===== src/rtl/nam85_exec_core.sv =====
// nam85 execution core: halt clock gate, 8-bit ALU and T0..T4 microcoded control.
// Ports: clk/rst, ir_opcode, bus_in in; clk_out, A/flags, bus control word out.
module nam85_exec_core (
  input  logic       clk,
  input  logic       rst,
  input  logic [7:0] ir_opcode,
  input  logic [7:0] bus_in,
  output logic       clk_out,
  output logic [7:0] alu_out,
  output logic [7:0] alu_flags_out,
  output logic       alu_out_en,
  output logic       alu_flags_out_en,
  output logic       reg_out_en,
  output logic       reg_write_en,
  output logic [4:0] reg_read_sel,
  output logic [4:0] reg_write_sel,
  output logic [1:0] reg_ext_op,
  output logic       mem_out_en,
  output logic       mem_write_en,
  output logic       mem_mar_write_en,
  output logic       ir_write_en,
  output logic       output_alu,
  output logic       hlt
);

  typedef enum logic [2:0] {
    T0 = 3'd0,
    T1 = 3'd1,
    T2 = 3'd2,
    T3 = 3'd3,
    T4 = 3'd4
  } stage_t;

  localparam logic [4:0] SEL_PC = 5'd8;

  stage_t     stage;
  logic [7:0] a;
  logic [7:0] tmp;
  logic [7:0] act;
  logic [7:0] flags;
  logic       halted;

  assign clk_out       = clk & ~halted;
  assign alu_out       = a;
  assign alu_flags_out = flags;

  logic [2:0] d;
  logic [2:0] s;
  assign d = ir_opcode[5:3];
  assign s = ir_opcode[2:0];

  logic is_hlt, is_mov, is_mvi, is_alur, is_alui;
  logic is_inc, is_dec, is_ida, is_idr, is_cma, is_out;

  assign is_hlt  = ir_opcode == 8'h76;
  assign is_mov  = ir_opcode[7:6] == 2'b01 && d != 3'd6 && s != 3'd6;
  assign is_mvi  = ir_opcode[7:6] == 2'b00 && s == 3'd6 && d != 3'd6;
  assign is_alur = ir_opcode[7:6] == 2'b10 && s != 3'd6;
  assign is_alui = ir_opcode[7:6] == 2'b11 && s == 3'd6;
  assign is_inc  = ir_opcode[7:6] == 2'b00 && s == 3'd4 && d != 3'd6;
  assign is_dec  = ir_opcode[7:6] == 2'b00 && s == 3'd5 && d != 3'd6;
  assign is_ida  = (is_inc | is_dec) && d == 3'd7;
  assign is_idr  = (is_inc | is_dec) && d != 3'd7;
  assign is_cma  = ir_opcode == 8'h2F;
  assign is_out  = ir_opcode == 8'hD3;

  logic last;
  always_comb begin
    last = 1'b0;
    case (stage)
      T2:      last = !(is_mvi | is_alur | is_alui | is_idr);
      T3:      last = is_mvi | is_alur;
      T4:      last = 1'b1;
      default: last = 1'b0;
    endcase
  end

  // INR/DCR: carry is kept, AC is the nibble carry/borrow
  logic [7:0] id_res;
  logic       id_ac;
  logic [7:0] id_flags;
  always_comb begin
    id_res   = is_dec ? a - 8'd1 : a + 8'd1;
    id_ac    = is_dec ? (a[3:0] == 4'h0) : (a[3:0] == 4'hF);
    id_flags = {id_res[7], id_res == 8'd0, 1'b0, id_ac,
                1'b0, ~^id_res, 1'b0, flags[0]};
  end

  logic [8:0] sum;
  logic [4:0] nib;
  logic [7:0] alu_res;
  logic [7:0] alu_flags;
  logic       cin;
  logic       ncy;
  logic       nac;
  always_comb begin
    sum     = 9'd0;
    nib     = 5'd0;
    alu_res = 8'd0;
    ncy     = 1'b0;
    nac     = 1'b0;
    cin     = flags[0] & (d == 3'd1 || d == 3'd3);
    unique case (d)
      3'd0, 3'd1: begin
        sum     = {1'b0, a} + {1'b0, tmp} + {8'd0, cin};
        nib     = {1'b0, a[3:0]} + {1'b0, tmp[3:0]} + {4'd0, cin};
        alu_res = sum[7:0];
        ncy     = sum[8];
        nac     = nib[4];
      end
      3'd2, 3'd3, 3'd7: begin
        // bit 8 / bit 4 of the wrapped difference is the borrow
        sum     = {1'b0, a} - {1'b0, tmp} - {8'd0, cin};
        nib     = {1'b0, a[3:0]} - {1'b0, tmp[3:0]} - {4'd0, cin};
        alu_res = sum[7:0];
        ncy     = sum[8];
        nac     = nib[4];
      end
      3'd4: begin
        alu_res = a & tmp;
        nac     = 1'b1;
      end
      3'd5: alu_res = a ^ tmp;
      3'd6: alu_res = a | tmp;
    endcase
    alu_flags = {alu_res[7], alu_res == 8'd0, 1'b0, nac,
                 1'b0, ~^alu_res, 1'b0, ncy};
  end

  always_comb begin
    alu_out_en       = 1'b0;
    alu_flags_out_en = 1'b0;
    reg_out_en       = 1'b0;
    reg_write_en     = 1'b0;
    reg_read_sel     = 5'd0;
    reg_write_sel    = 5'd0;
    reg_ext_op       = 2'b00;
    mem_out_en       = 1'b0;
    mem_write_en     = 1'b0;
    mem_mar_write_en = 1'b0;
    ir_write_en      = 1'b0;
    output_alu       = 1'b0;
    hlt              = 1'b0;
    case (stage)
      T0: begin
        reg_read_sel     = SEL_PC;
        reg_out_en       = 1'b1;
        mem_mar_write_en = 1'b1;
      end
      T1: begin
        mem_out_en    = 1'b1;
        ir_write_en   = 1'b1;
        reg_write_sel = SEL_PC;
        reg_ext_op    = 2'b01;
      end
      T2: begin
        unique case (1'b1)
          is_mov, is_alur: begin
            if (s == 3'd7) begin
              alu_out_en = 1'b1;
            end else begin
              reg_read_sel = {2'b00, s};
              reg_out_en   = 1'b1;
            end
            if (is_mov && d != 3'd7) begin
              reg_write_sel = {2'b00, d};
              reg_write_en  = 1'b1;
            end
          end
          is_hlt: hlt = 1'b1;
          is_mvi, is_alui: begin
            reg_read_sel     = SEL_PC;
            reg_out_en       = 1'b1;
            mem_mar_write_en = 1'b1;
          end
          is_idr: begin
            reg_read_sel = {2'b00, d};
            reg_out_en   = 1'b1;
          end
          is_out: begin
            output_alu    = 1'b1;
            reg_write_sel = SEL_PC;
            reg_ext_op    = 2'b01;
          end
          default: ;
        endcase
      end
      T3: begin
        unique case (1'b1)
          is_mvi: begin
            mem_out_en = 1'b1;
            reg_ext_op = 2'b01;
            // the data write and the PC step share this step
            if (d != 3'd7) begin
              reg_write_sel = {2'b00, d};
              reg_write_en  = 1'b1;
            end else begin
              reg_write_sel = SEL_PC;
            end
          end
          is_alui: begin
            mem_out_en    = 1'b1;
            reg_write_sel = SEL_PC;
            reg_ext_op    = 2'b01;
          end
          default: ;
        endcase
      end
      T4: begin
        if (is_idr) begin
          alu_out_en    = 1'b1;
          reg_write_sel = {2'b00, d};
          reg_write_en  = 1'b1;
        end
      end
      default: ;
    endcase
  end

  always_ff @(posedge clk) begin
    if (!rst) begin
      stage  <= T0;
      a      <= 8'd0;
      tmp    <= 8'd0;
      act    <= 8'd0;
      flags  <= 8'd0;
      halted <= 1'b0;
    end else if (!halted) begin
      stage <= last ? T0 : stage_t'(stage + 3'd1);
      case (stage)
        T2: begin
          if (is_hlt) halted <= 1'b1;
          if (is_mov && d == 3'd7) a <= bus_in;
          if (is_alur) tmp <= bus_in;
          if (is_ida) begin
            a     <= id_res;
            flags <= id_flags;
          end
          if (is_idr) begin
            act <= a;
            a   <= bus_in;
          end
          if (is_cma) a <= ~a;
        end
        T3: begin
          if (is_mvi && d == 3'd7) a <= bus_in;
          if (is_alur) begin
            if (d != 3'd7) a <= alu_res;
            flags <= alu_flags;
          end
          if (is_alui) tmp <= bus_in;
          if (is_idr) begin
            a     <= id_res;
            flags <= id_flags;
          end
        end
        T4: begin
          if (is_alui) begin
            if (d != 3'd7) a <= alu_res;
            flags <= alu_flags;
          end
          // bus carries the stepped value this cycle; A is restored
          if (is_idr) a <= act;
        end
        default: ;
      endcase
    end
  end

endmodule


===== config.mk =====
export PLATFORM = ihp-sg13g2
export DESIGN_NAME = nam85_exec_core
export DESIGN_NICKNAME = d
export VERILOG_FILES = /design/src/rtl/nam85_exec_core.sv
export SDC_FILE = /design/constraint.sdc
export NUM_CORES = 1
export LEC_CHECK = 0
export BUFFER_PORTS_ARGS = -buffer_cell sg13g2_buf_4
export CAP_MARGIN = 5
export CORE_MARGIN = 22
export CORE_UTILIZATION = 61
export CTS_BUF_LIST = sg13g2_buf_16
export CTS_CLUSTER_SIZE = 7
export DETAILED_ROUTE_END_ITERATION = 16
export GPL_TIMING_DRIVEN = 1
export PLACE_DENSITY = 0.89
export SYNTH_ARGS = -nofsm -noshare
export SYNTH_HDL_FRONTEND = slang
export SYNTH_SLANG_ARGS = --single-unit

===== constraint.sdc =====
create_clock -name clk -period 2.24 [get_ports clk]
set_clock_uncertainty 0.1 [all_clocks]
set_input_delay 0 -clock clk [delete_from_list [all_inputs] [get_ports clk]]
set_output_delay 0 -clock clk [all_outputs]
set_load 0.02 [all_outputs]

==> results by stage, run 1 <==
Die:
- From left edge to right edge, the die measures between 150 and 200 um.
- The die is 154 um tall.
- The site row count is 28.
- The placeable core region is roughly 12000 um2.
- Pin placement for this block handled 57 I/O pins.
- The number of well taps is 0.
- The initial cell density of the core is 0.636.
- The floorplan step defined a die boundary enclosing approximately 24000 um2.

Synth:
- The cell with the most instances after synthesis is o21ai_1.
- The mapped netlist covers approximately 7400 um2.
- The synthesized instance count is ~650.
- Ranked by total cell area, the synthesized netlist is headed by dfrbpq_1 (22%), o21ai_1 (9.8%), a21oi_1 (7.4%), nand2_1 (6.9%), nor2_1 (6.8%).
- Counting flops and latches in the post-synthesis netlist gives 33.
- A synthesized cell averages 11.4 um2.
- Summed over all instances, the cell type with the most area after synthesis is dfrbpq_1.
- For this run, the leading register cell type out of synthesis is dfrbpq_1.
- The share of the Yosys chip area taken by registers is 0.219.
- The commonest cells after synthesis are o21ai_1 (80), nand2_1 (70), nor2_1 (69).
- Of the post-synthesis cell area, the dominant cell type holds 0.219.
- The count of different cell masters after synthesis is 36.
- For this run, the number of Yosys warnings is 1.

STA:
- Static timing analysis puts the maximum clock frequency at around 0.47 GHz.
- The aggregate negative setup slack is 0 ps.
- The final period demand of the worst path is approximately 2100 ps.
- The total of endpoints with negative setup slack in the final report is 0.
- On the final layout, the worst hold slack is 75.6 ps.
- The number of max-fanout violations in the final report is 0.
- The final hold violation count is 0.
- For the pin with the worst max-slew slack, the measured transition is 476 ps.
- Headroom to the max-slew limit came out at 0.810.
- In the finished design, the share of the clock period the worst path needs comes to 0.944.
- The max-slew violation count is 0.

Power:
- The power per unit of standard cell area is 276 nW/um2.
- The static power due to leakage is 221 nW.
- VDD sags by at most roughly 7300 uV.

Global route:
- The total routing resource utilization after global routing is 0.110.
- The pin count of the biggest net entering global routing is 9.
- After global routing the overflow that remains totals 0.
- The first global-routing pass estimated just over 30 mm of wire.
- The number of global-route vias before repair came to ~4800.
- The initial antenna violation count is 0.

Detailed routing:
- The number of nets with antenna violations after routing is 0.
- Detailed routing inserted a total of ~5200 vias.
- In the routed design, unresolved DRC markers number 0.
- The violation count after the first detailed-route iteration is ~580.
- The final layout contains routed wiring with a total length of 19.2 mm.
- The post-detailed-route via-to-cell ratio is approximately 6.8.
- Dividing the detail-routed wire length by the instance count gives about 25 um.
- The number of iterations in the first detailed-routing pass is 5.

Clocking:
- Clock-pin slew was measured on the worst setup and hold paths at roughly 20 ps.
- Clock latency on the worst-skew pair, taken at its later pin, is 220 ps.
- The TritonCTS clock tree is done.

Final layout:
- In the final layout, the share of cells above drive strength 1 is 0.107.
- The number of antenna repair diodes is 0.
- The filler cells instantiated in the layout total 531.
- The final net count is approximately 800.
- Relative to the synthesized area, the layout overhead comes to 23.1%.

Placement:
- The post-detailed-placement half-perimeter wirelength is 14.8 mm.
- The count of port buffers added during placement is 48.
- The placer congestion estimate is approximately 0.5.

Critical path:
- In this run the worst path has a maximum fanout of 5.
- At the worst endpoint, the required time is ~2200 ps.
- The critical path arrival is between 2000 and 2500 ps.
- The startpoint-to-endpoint class of the critical path is register to register.
- The worst setup path is launched from a register.
- The category of the worst setup path capture point is a register.

Status:
- The run finished with clean final reports.

Run:
- The number of violations of the max-capacitance limit is 0.

Worst hold path:
- In this run the worst hold path is classified as input pin to register.
final timing paths:
| path | cells after the start | endpoint | slack [ps] | from |
|---|---|---|---|---|
| worst max-delay path | 13 | alu_flags_out[2]$_SDFFE_PN0P_ | 120 | tmp[0]$_SDFFE_PN0P_ |
| worst min-delay path | 6 | halted$_SDFF_PN0_ | 80 | ir_opcode[7] |
| worst max register to register | 13 | alu_flags_out[2]$_SDFFE_PN0P_ | 120 | tmp[0]$_SDFFE_PN0P_ |
| worst min register to register | 2 | act[5]$_SDFFE_PN0P_ | 210 | act[5]$_SDFFE_PN0P_ |
kinds of logic (layout without fill, tap and decap cells):
logic type	count (synthesis)	in the layout	synth area share
mux	14	14	0.0344
other cells	2	41	0.00196
buf+inv	88	168	0.0925
xor+xnor	30	30	0.0589
simple gates	292	292	0.339
flops	33	33	0.219
compound gates	188	188	0.254
critical path, stage by stage, from the launching register on:
cell and delay (ps):
dfrbpq_1 210, nor2b_1 110, or3_1 140, o21ai_1 150
buf_2 130, nand3_1 130, a21o_1 160, a221oi_1 150
o21ai_1 150, xnor2_1 130, xnor2_1 120, xnor2_1 110
xnor2_1 110, o21ai_1 80
stage by stage:
stage | cell area [um2] | util | std cells | setup slack (ps) | power [mW]
floorplan | 7680 | - | 686 | 228 | 1.26
global placement | 8280 | 0.712 | 730 | 142 | 1.42
detailed placement | 8280 | 0.712 | 730 | -21.2 | 1.43
CTS | 9020 | 0.775 | 759 | 4.57 | 2.50
global route | 9100 | 0.782 | 766 | -16.3 | 2.60
finish | 9100 | 0.782 | 766 | 125 | 2.51
per-layer routing:
layer | global-route usage | vias to the layer above | routed length, um
Metal3 | 0.151 | 376 | 7690
Metal1 | - | 2442 | -
Metal2 | 0.306 | 2391 | 9760
Metal5 | 0 | - | 36
Metal4 | 0.00292 | 11 | 1700
state kept, by name, indices dropped and copies added, names as in the netlist:
register / cells
alu_out: 8
halted: 1
tmp: 8
act: 8
alu_flags_out: 5
stage: 3
layout make-up:
cell class | count | area (um2) | area share
flip-flops and latches | 33 | 1620 | 0.178
multi-input cells | 524 | 5080 | 0.558
inverters | 20 | 116 | 0.0128
clock inverters | 7 | 38.1 | 0.00419
tie cells | 41 | 298 | 0.0327
clock buffers | 13 | 559 | 0.0614
repair buffers | 128 | 1390 | 0.153
cells in the final DEF, fill, tap and decap left out, types with 8 or more instances in the layout:
master / n
o21ai_1: 80
nand2_1: 70
nor2_1: 69
buf_1: 61
a21oi_1: 60
buf_4: 51
tiehi: 33
dfrbpq_1: 30
nand3_1: 29
nand2b_1: 26
inv_1: 25
and2_1: 23
xnor2_1: 19
nor2b_1: 18
a22oi_1: 18
nor3_1: 17
a221oi_1: 17
mux2_1: 14
buf_16: 12
a21o_1: 11
xor2_1: 11
dlygate4sd3_1: 9
nand4_1: 8
tielo: 8
buf_2: 8
power by group:
| group | internal (mW) | switching [mW] |
|---|---|---|
| Sequential | 0.833 | 0.0272 |
| Clock | 0.808 | 0.273 |
| Combinational | 0.237 | 0.332 |
| Total | 1.88 | 0.633 |
timing repair:
item / CTS / global route
setup buffers: 1 / 7
pin swaps: 1 / 10
hold buffers: 9 / 0
setup endpoints to repair: 2 / 6
endpoints found under the hold margin: 18 / 0
resized for setup: 0 / 9
Note: power is estimated with default switching activity, not from simulation.
==> inputs of run 2 (changes only) <==
--- a/config.mk
+++ b/config.mk
@@ -8,12 +8,12 @@
 export BUFFER_PORTS_ARGS = -buffer_cell sg13g2_buf_4
 export CAP_MARGIN = 5
 export CORE_MARGIN = 22
-export CORE_UTILIZATION = 61
+export CORE_UTILIZATION = 55
 export CTS_BUF_LIST = sg13g2_buf_16
 export CTS_CLUSTER_SIZE = 7
 export DETAILED_ROUTE_END_ITERATION = 16
 export GPL_TIMING_DRIVEN = 1
-export PLACE_DENSITY = 0.89
+export PLACE_DENSITY = 0.85
 export SYNTH_ARGS = -nofsm -noshare
 export SYNTH_HDL_FRONTEND = slang
 export SYNTH_SLANG_ARGS = --single-unit
==> constraint.sdc (replaced) <==
create_clock -name clk -period 1.9 [get_ports clk]
set_clock_uncertainty 0.1 [all_clocks]
set_input_delay 0 -clock clk [delete_from_list [all_inputs] [get_ports clk]]
set_output_delay 0 -clock clk [all_outputs]
set_load 0.02 [all_outputs]
==> run 2 against run 1 <==
  * The run now ends with negative setup slack unresolved
  * Global-route usage is 0.62 points lower
  * Core utilization down 4.3 points
  * Fmax is essentially flat
  * Register-to-register slack got worse by 340 ps
  * Hold slack better by 15 ps
  * Combinational power up 26%
  * Sequential cell count is the same
  * Non-clock buffer count increased by 62
  * Clock power up 19%
  * Setup slack worse by 340 ps
  * Largest power group unchanged
==> results by stage, run 2 (synthesized netlist as in run 1, its figures left out) <==
Status:
- Result of the run: finished with violations (was complete, no violations).
- The checks that failed: negative setup slack.

Placement:
- The post-detailed-placement half-perimeter wirelength is 15.2 mm (was 14.8 mm).
- The area of placed instances is 8770 um2 (was 8280 um2).
- The count of port buffers added during placement was 48 (unchanged).
- The placer congestion estimate came to 0.531 (was 0.510).

Critical path:
- The startpoint-to-endpoint class of the critical path is register to register (unchanged).
- The critical path arrival is 2120 ps (was 2110 ps).
- The cell occurring most often along the worst timing path is o21ai_1 (was xnor2_1).
- The element type at the critical path start is a register (unchanged).
- CP cell instances: nand3b_1 > buf_1 > o21ai_1 > nand4_1 > buf_4 > and2_1 > o21ai_1 > buf_2 > a21o_1 > xor2_1 > o21ai_1 > a21o_2 > buf_1 > a221oi_1 > nor2_1 (was nor2b_1 > or3_1 > o21ai_1 > buf_2 > nand3_1 > a21o_1 > a221oi_1 > o21ai_1 > xnor2_1 > xnor2_1 > xnor2_1 > xnor2_1 > o21ai_1).
- The critical path's top delay family is compound AO/OA/AOI/OAI gates (unchanged).
- The total buffers and inverters traversed by the critical path is 4 (was 1).
- The category of the worst setup path capture point was a register (unchanged).
- The required time at the endpoint of the critical path is 1910 ps (was 2230 ps).
- The endpoint of the most critical register-to-register path is alu_out[7]$_SDFFE_PN0P_ (was alu_flags_out[2]$_SDFFE_PN0P_).
- The largest fanout on the critical path is 4 (was 5).
- The library cell contributing the largest single delay on the critical path is dfrbpq_2 (was dfrbpq_1).
- The timing startpoint of the critical path is alu_flags_out[0]$_SDFFE_PN0P_ (was tmp[0]$_SDFFE_PN0P_).
- The setup slack on the worst flop-to-flop path was -220 ps (was 120 ps).
- The worst flop-to-flop path startpoint is alu_flags_out[0]$_SDFFE_PN0P_ (was tmp[0]$_SDFFE_PN0P_).
- The peak per-stage delay on the critical path is 180 ps (was 210 ps).
- The cell depth of the worst flop-to-flop path is 15 (was 13).

STA:
- Setup repair after global routing could not meet its margin everywhere.
- The total of endpoints with negative setup slack in the final report is 6 (was 0).
- The final hold violation count is 0 (unchanged).
- The number of max-fanout violations in the final report is 0 (unchanged).
- The final period demand of the worst path came to 2120 ps (about the same).
- The achievable frequency came to 0.473 GHz (about the same).
- The tightest slew margin relative to the limit is 0.875 (was 0.810).
- The worst hold slack was 90.4 ps (was 75.6 ps).
- The post-route clock period utilization is 1.11 (was 0.944).
- The worst-margin pin slew is 314 ps (was 476 ps).
- The worst path setup slack after routing was -216 ps (was 125 ps).
- The max-slew violation count is 0 (unchanged).

Die:
- The x dimension of the die is 160 um (was 154 um).
- The placeable core region is 13100 um2 (was 11600 um2).
- The initial cell density of the core was 0.564 (was 0.636).
- The die area is 25600 um2 (was 23700 um2).
- The height of the chip is 160 um (was 154 um).
- The count of pins on the block boundary is 57 (unchanged).
- The number of well taps is 0 (unchanged).
- The site row count came to 30 (was 28).

Final layout:
- The fraction of final layout cells with drive strength greater than 1 is 0.133 (was 0.107).
- The signed area change from the synthesized netlist to the final layout is 31.1% (was 23.1%).
- The utilization after layout is 0.739 (was 0.782).
- The final non-filler cell area is 9700 um2 (was 9100 um2).
- The final net count was 841 (was 779).
- The number of antenna repair diodes is 0 (unchanged).
- The commonest non-fill, non-tap cell in the layout is buf_1 (was o21ai_1).
- Commonest cells after routing, fill and taps aside: buf_1 (107), o21ai_1 (80), nand2_1 (68) (was o21ai_1 (80), nand2_1 (70), nor2_1 (69)).
- The filler cell count in the final layout is 603 (was 531).

Detailed routing:
- The aggregate routed wire length was 19.9 mm (was 19.2 mm).
- The routed length on Metal3 came to 7.83 mm (was 7.69 mm).
- The sum of Metal4 wire segment lengths after detailed routing is 2.03 mm (was 1.70 mm).
- The violation count after the first detailed-route iteration is 557 (was 575).
- The via count is 5414 (was 5220).
- The residual DRC count was 0 (unchanged).
- The Metal2 wire length is 10.0 mm (was 9.76 mm).
- The average wire per standard cell is 24.1 um (was 25.1 um).
- The post-detailed-route via-to-cell ratio is 6.54 (was 6.81).
- The number of nets with antenna violations after routing is 0 (unchanged).
- The number of iterations in the first detailed-routing pass is 5 (unchanged).

Power:
- The maximum VDD drop is 5650 uV (was 7330 uV).
- The power after layout was 3.02 mW (was 2.51 mW).
- The power per unit of standard cell area was 312 nW/um2 (was 276 nW/um2).
- The static power due to leakage is 288 nW (was 221 nW).

Global route:
- The total routing resource utilization after global routing came to 0.104 (was 0.110).
- The pin count of the biggest net entering global routing is 9 (unchanged).
- The number of global-route vias before repair was 5045 (was 4766).
- The global-route wire length before repair is 31.2 mm (was 30.5 mm).
- The initial antenna violation count came to 0 (unchanged).
- The aggregate global routing overflow is 0 (unchanged).

Run:
- The number of violations of the max-capacitance limit came to 0 (unchanged).

Worst hold path:
- The number of cells on the worst hold path is 6 (unchanged).
- The worst hold-check path type was input pin to register (unchanged).
- The endpoint of the worst hold path is halted$_SDFF_PN0_ (unchanged).
- The start point of the worst min-delay path was ir_opcode[7] (unchanged).

Clocking:
- The clock latency reported for the late side of the worst-skew pair is 230 ps (was 220 ps).
- The clock input transition at the sequential cells of the worst setup and hold paths came to 20 ps (about the same).
- The TritonCTS clock tree is done (unchanged).
-- run 2: changes by cell type in the layout (fill, tap and decap cells not counted), moves of 4 or more --
cell    change
nor2_2      +4
buf_2      +11
nor2_1      -4
buf_8       +4
buf_1      +46
-- run 2: power breakdown --
| group | internal, mW | switching (mW) |
|---|---|---|
| clock network | 0.953 | 0.338 |
| logic | 0.314 | 0.406 |
| registers | 0.982 | 0.0294 |
-- run 2: per-stage QoR --
stage               setup WS, ps  setup TNS, ps  instances
finish                      -216           -908        828
global route                -338          -1910        828
CTS                        -85.6           -323        818
detailed placement          -115           -440        787
global placement           -57.4           -141        787
floorplan                  -62.8          -62.8        686
-- run 2: worst max-delay path by stage --
stage,to,cells after the start
2_1_floorplan,alu_flags_out[2]$_SDFFE_PN0P_,13
3_3_place_gp,alu_out[7]$_SDFFE_PN0P_,14
3_5_place_dp,alu_flags_out[2]$_SDFFE_PN0P_,12
4_1_cts,alu_flags_out[2]$_SDFFE_PN0P_,13
5_1_grt,alu_flags_out[2]$_SDFFE_PN0P_,13
6_report,alu_out[7]$_SDFFE_PN0P_,15
-- run 2: layout make-up --
| type | count | area, um2 | share of cell area |
|---|---|---|---|
| clock buffer | 13 | 559 | 0.0576 |
| inverter | 20 | 111 | 0.0114 |
| tie | 41 | 298 | 0.0307 |
| clock inverter | 7 | 38.1 | 0.00393 |
| timing repair buffer | 190 | 1930 | 0.199 |
| multi-input combinational | 524 | 5140 | 0.530 |
| sequential | 33 | 1620 | 0.167 |
-- run 2: tightest hold or removal path, delay by kind of cell --
kind	cells	cell delay, ps
compound gates	1	100
simple gates	3	180
buf+inv	2	110
-- run 2: timing repair --
| action | 4_1_cts | 5_1_grt |
|---|---|---|
| setup buffers | 3 | 13 |
| cloned | 0 | 0 |
| pin swaps | 6 | 25 |
| setup endpoints to repair | 5 | 11 |
| hold endpoints to repair | 16 | 0 |
| hold buffers | 9 | 0 |
| resized for setup | 1 | 22 |
-- run 2: routing by layer --
metal,global-route usage,share of wire
Metal3,0.144,0.39
Metal2,0.282,0.50
Metal5,0,0.0012
Metal4,0.00709,0.10
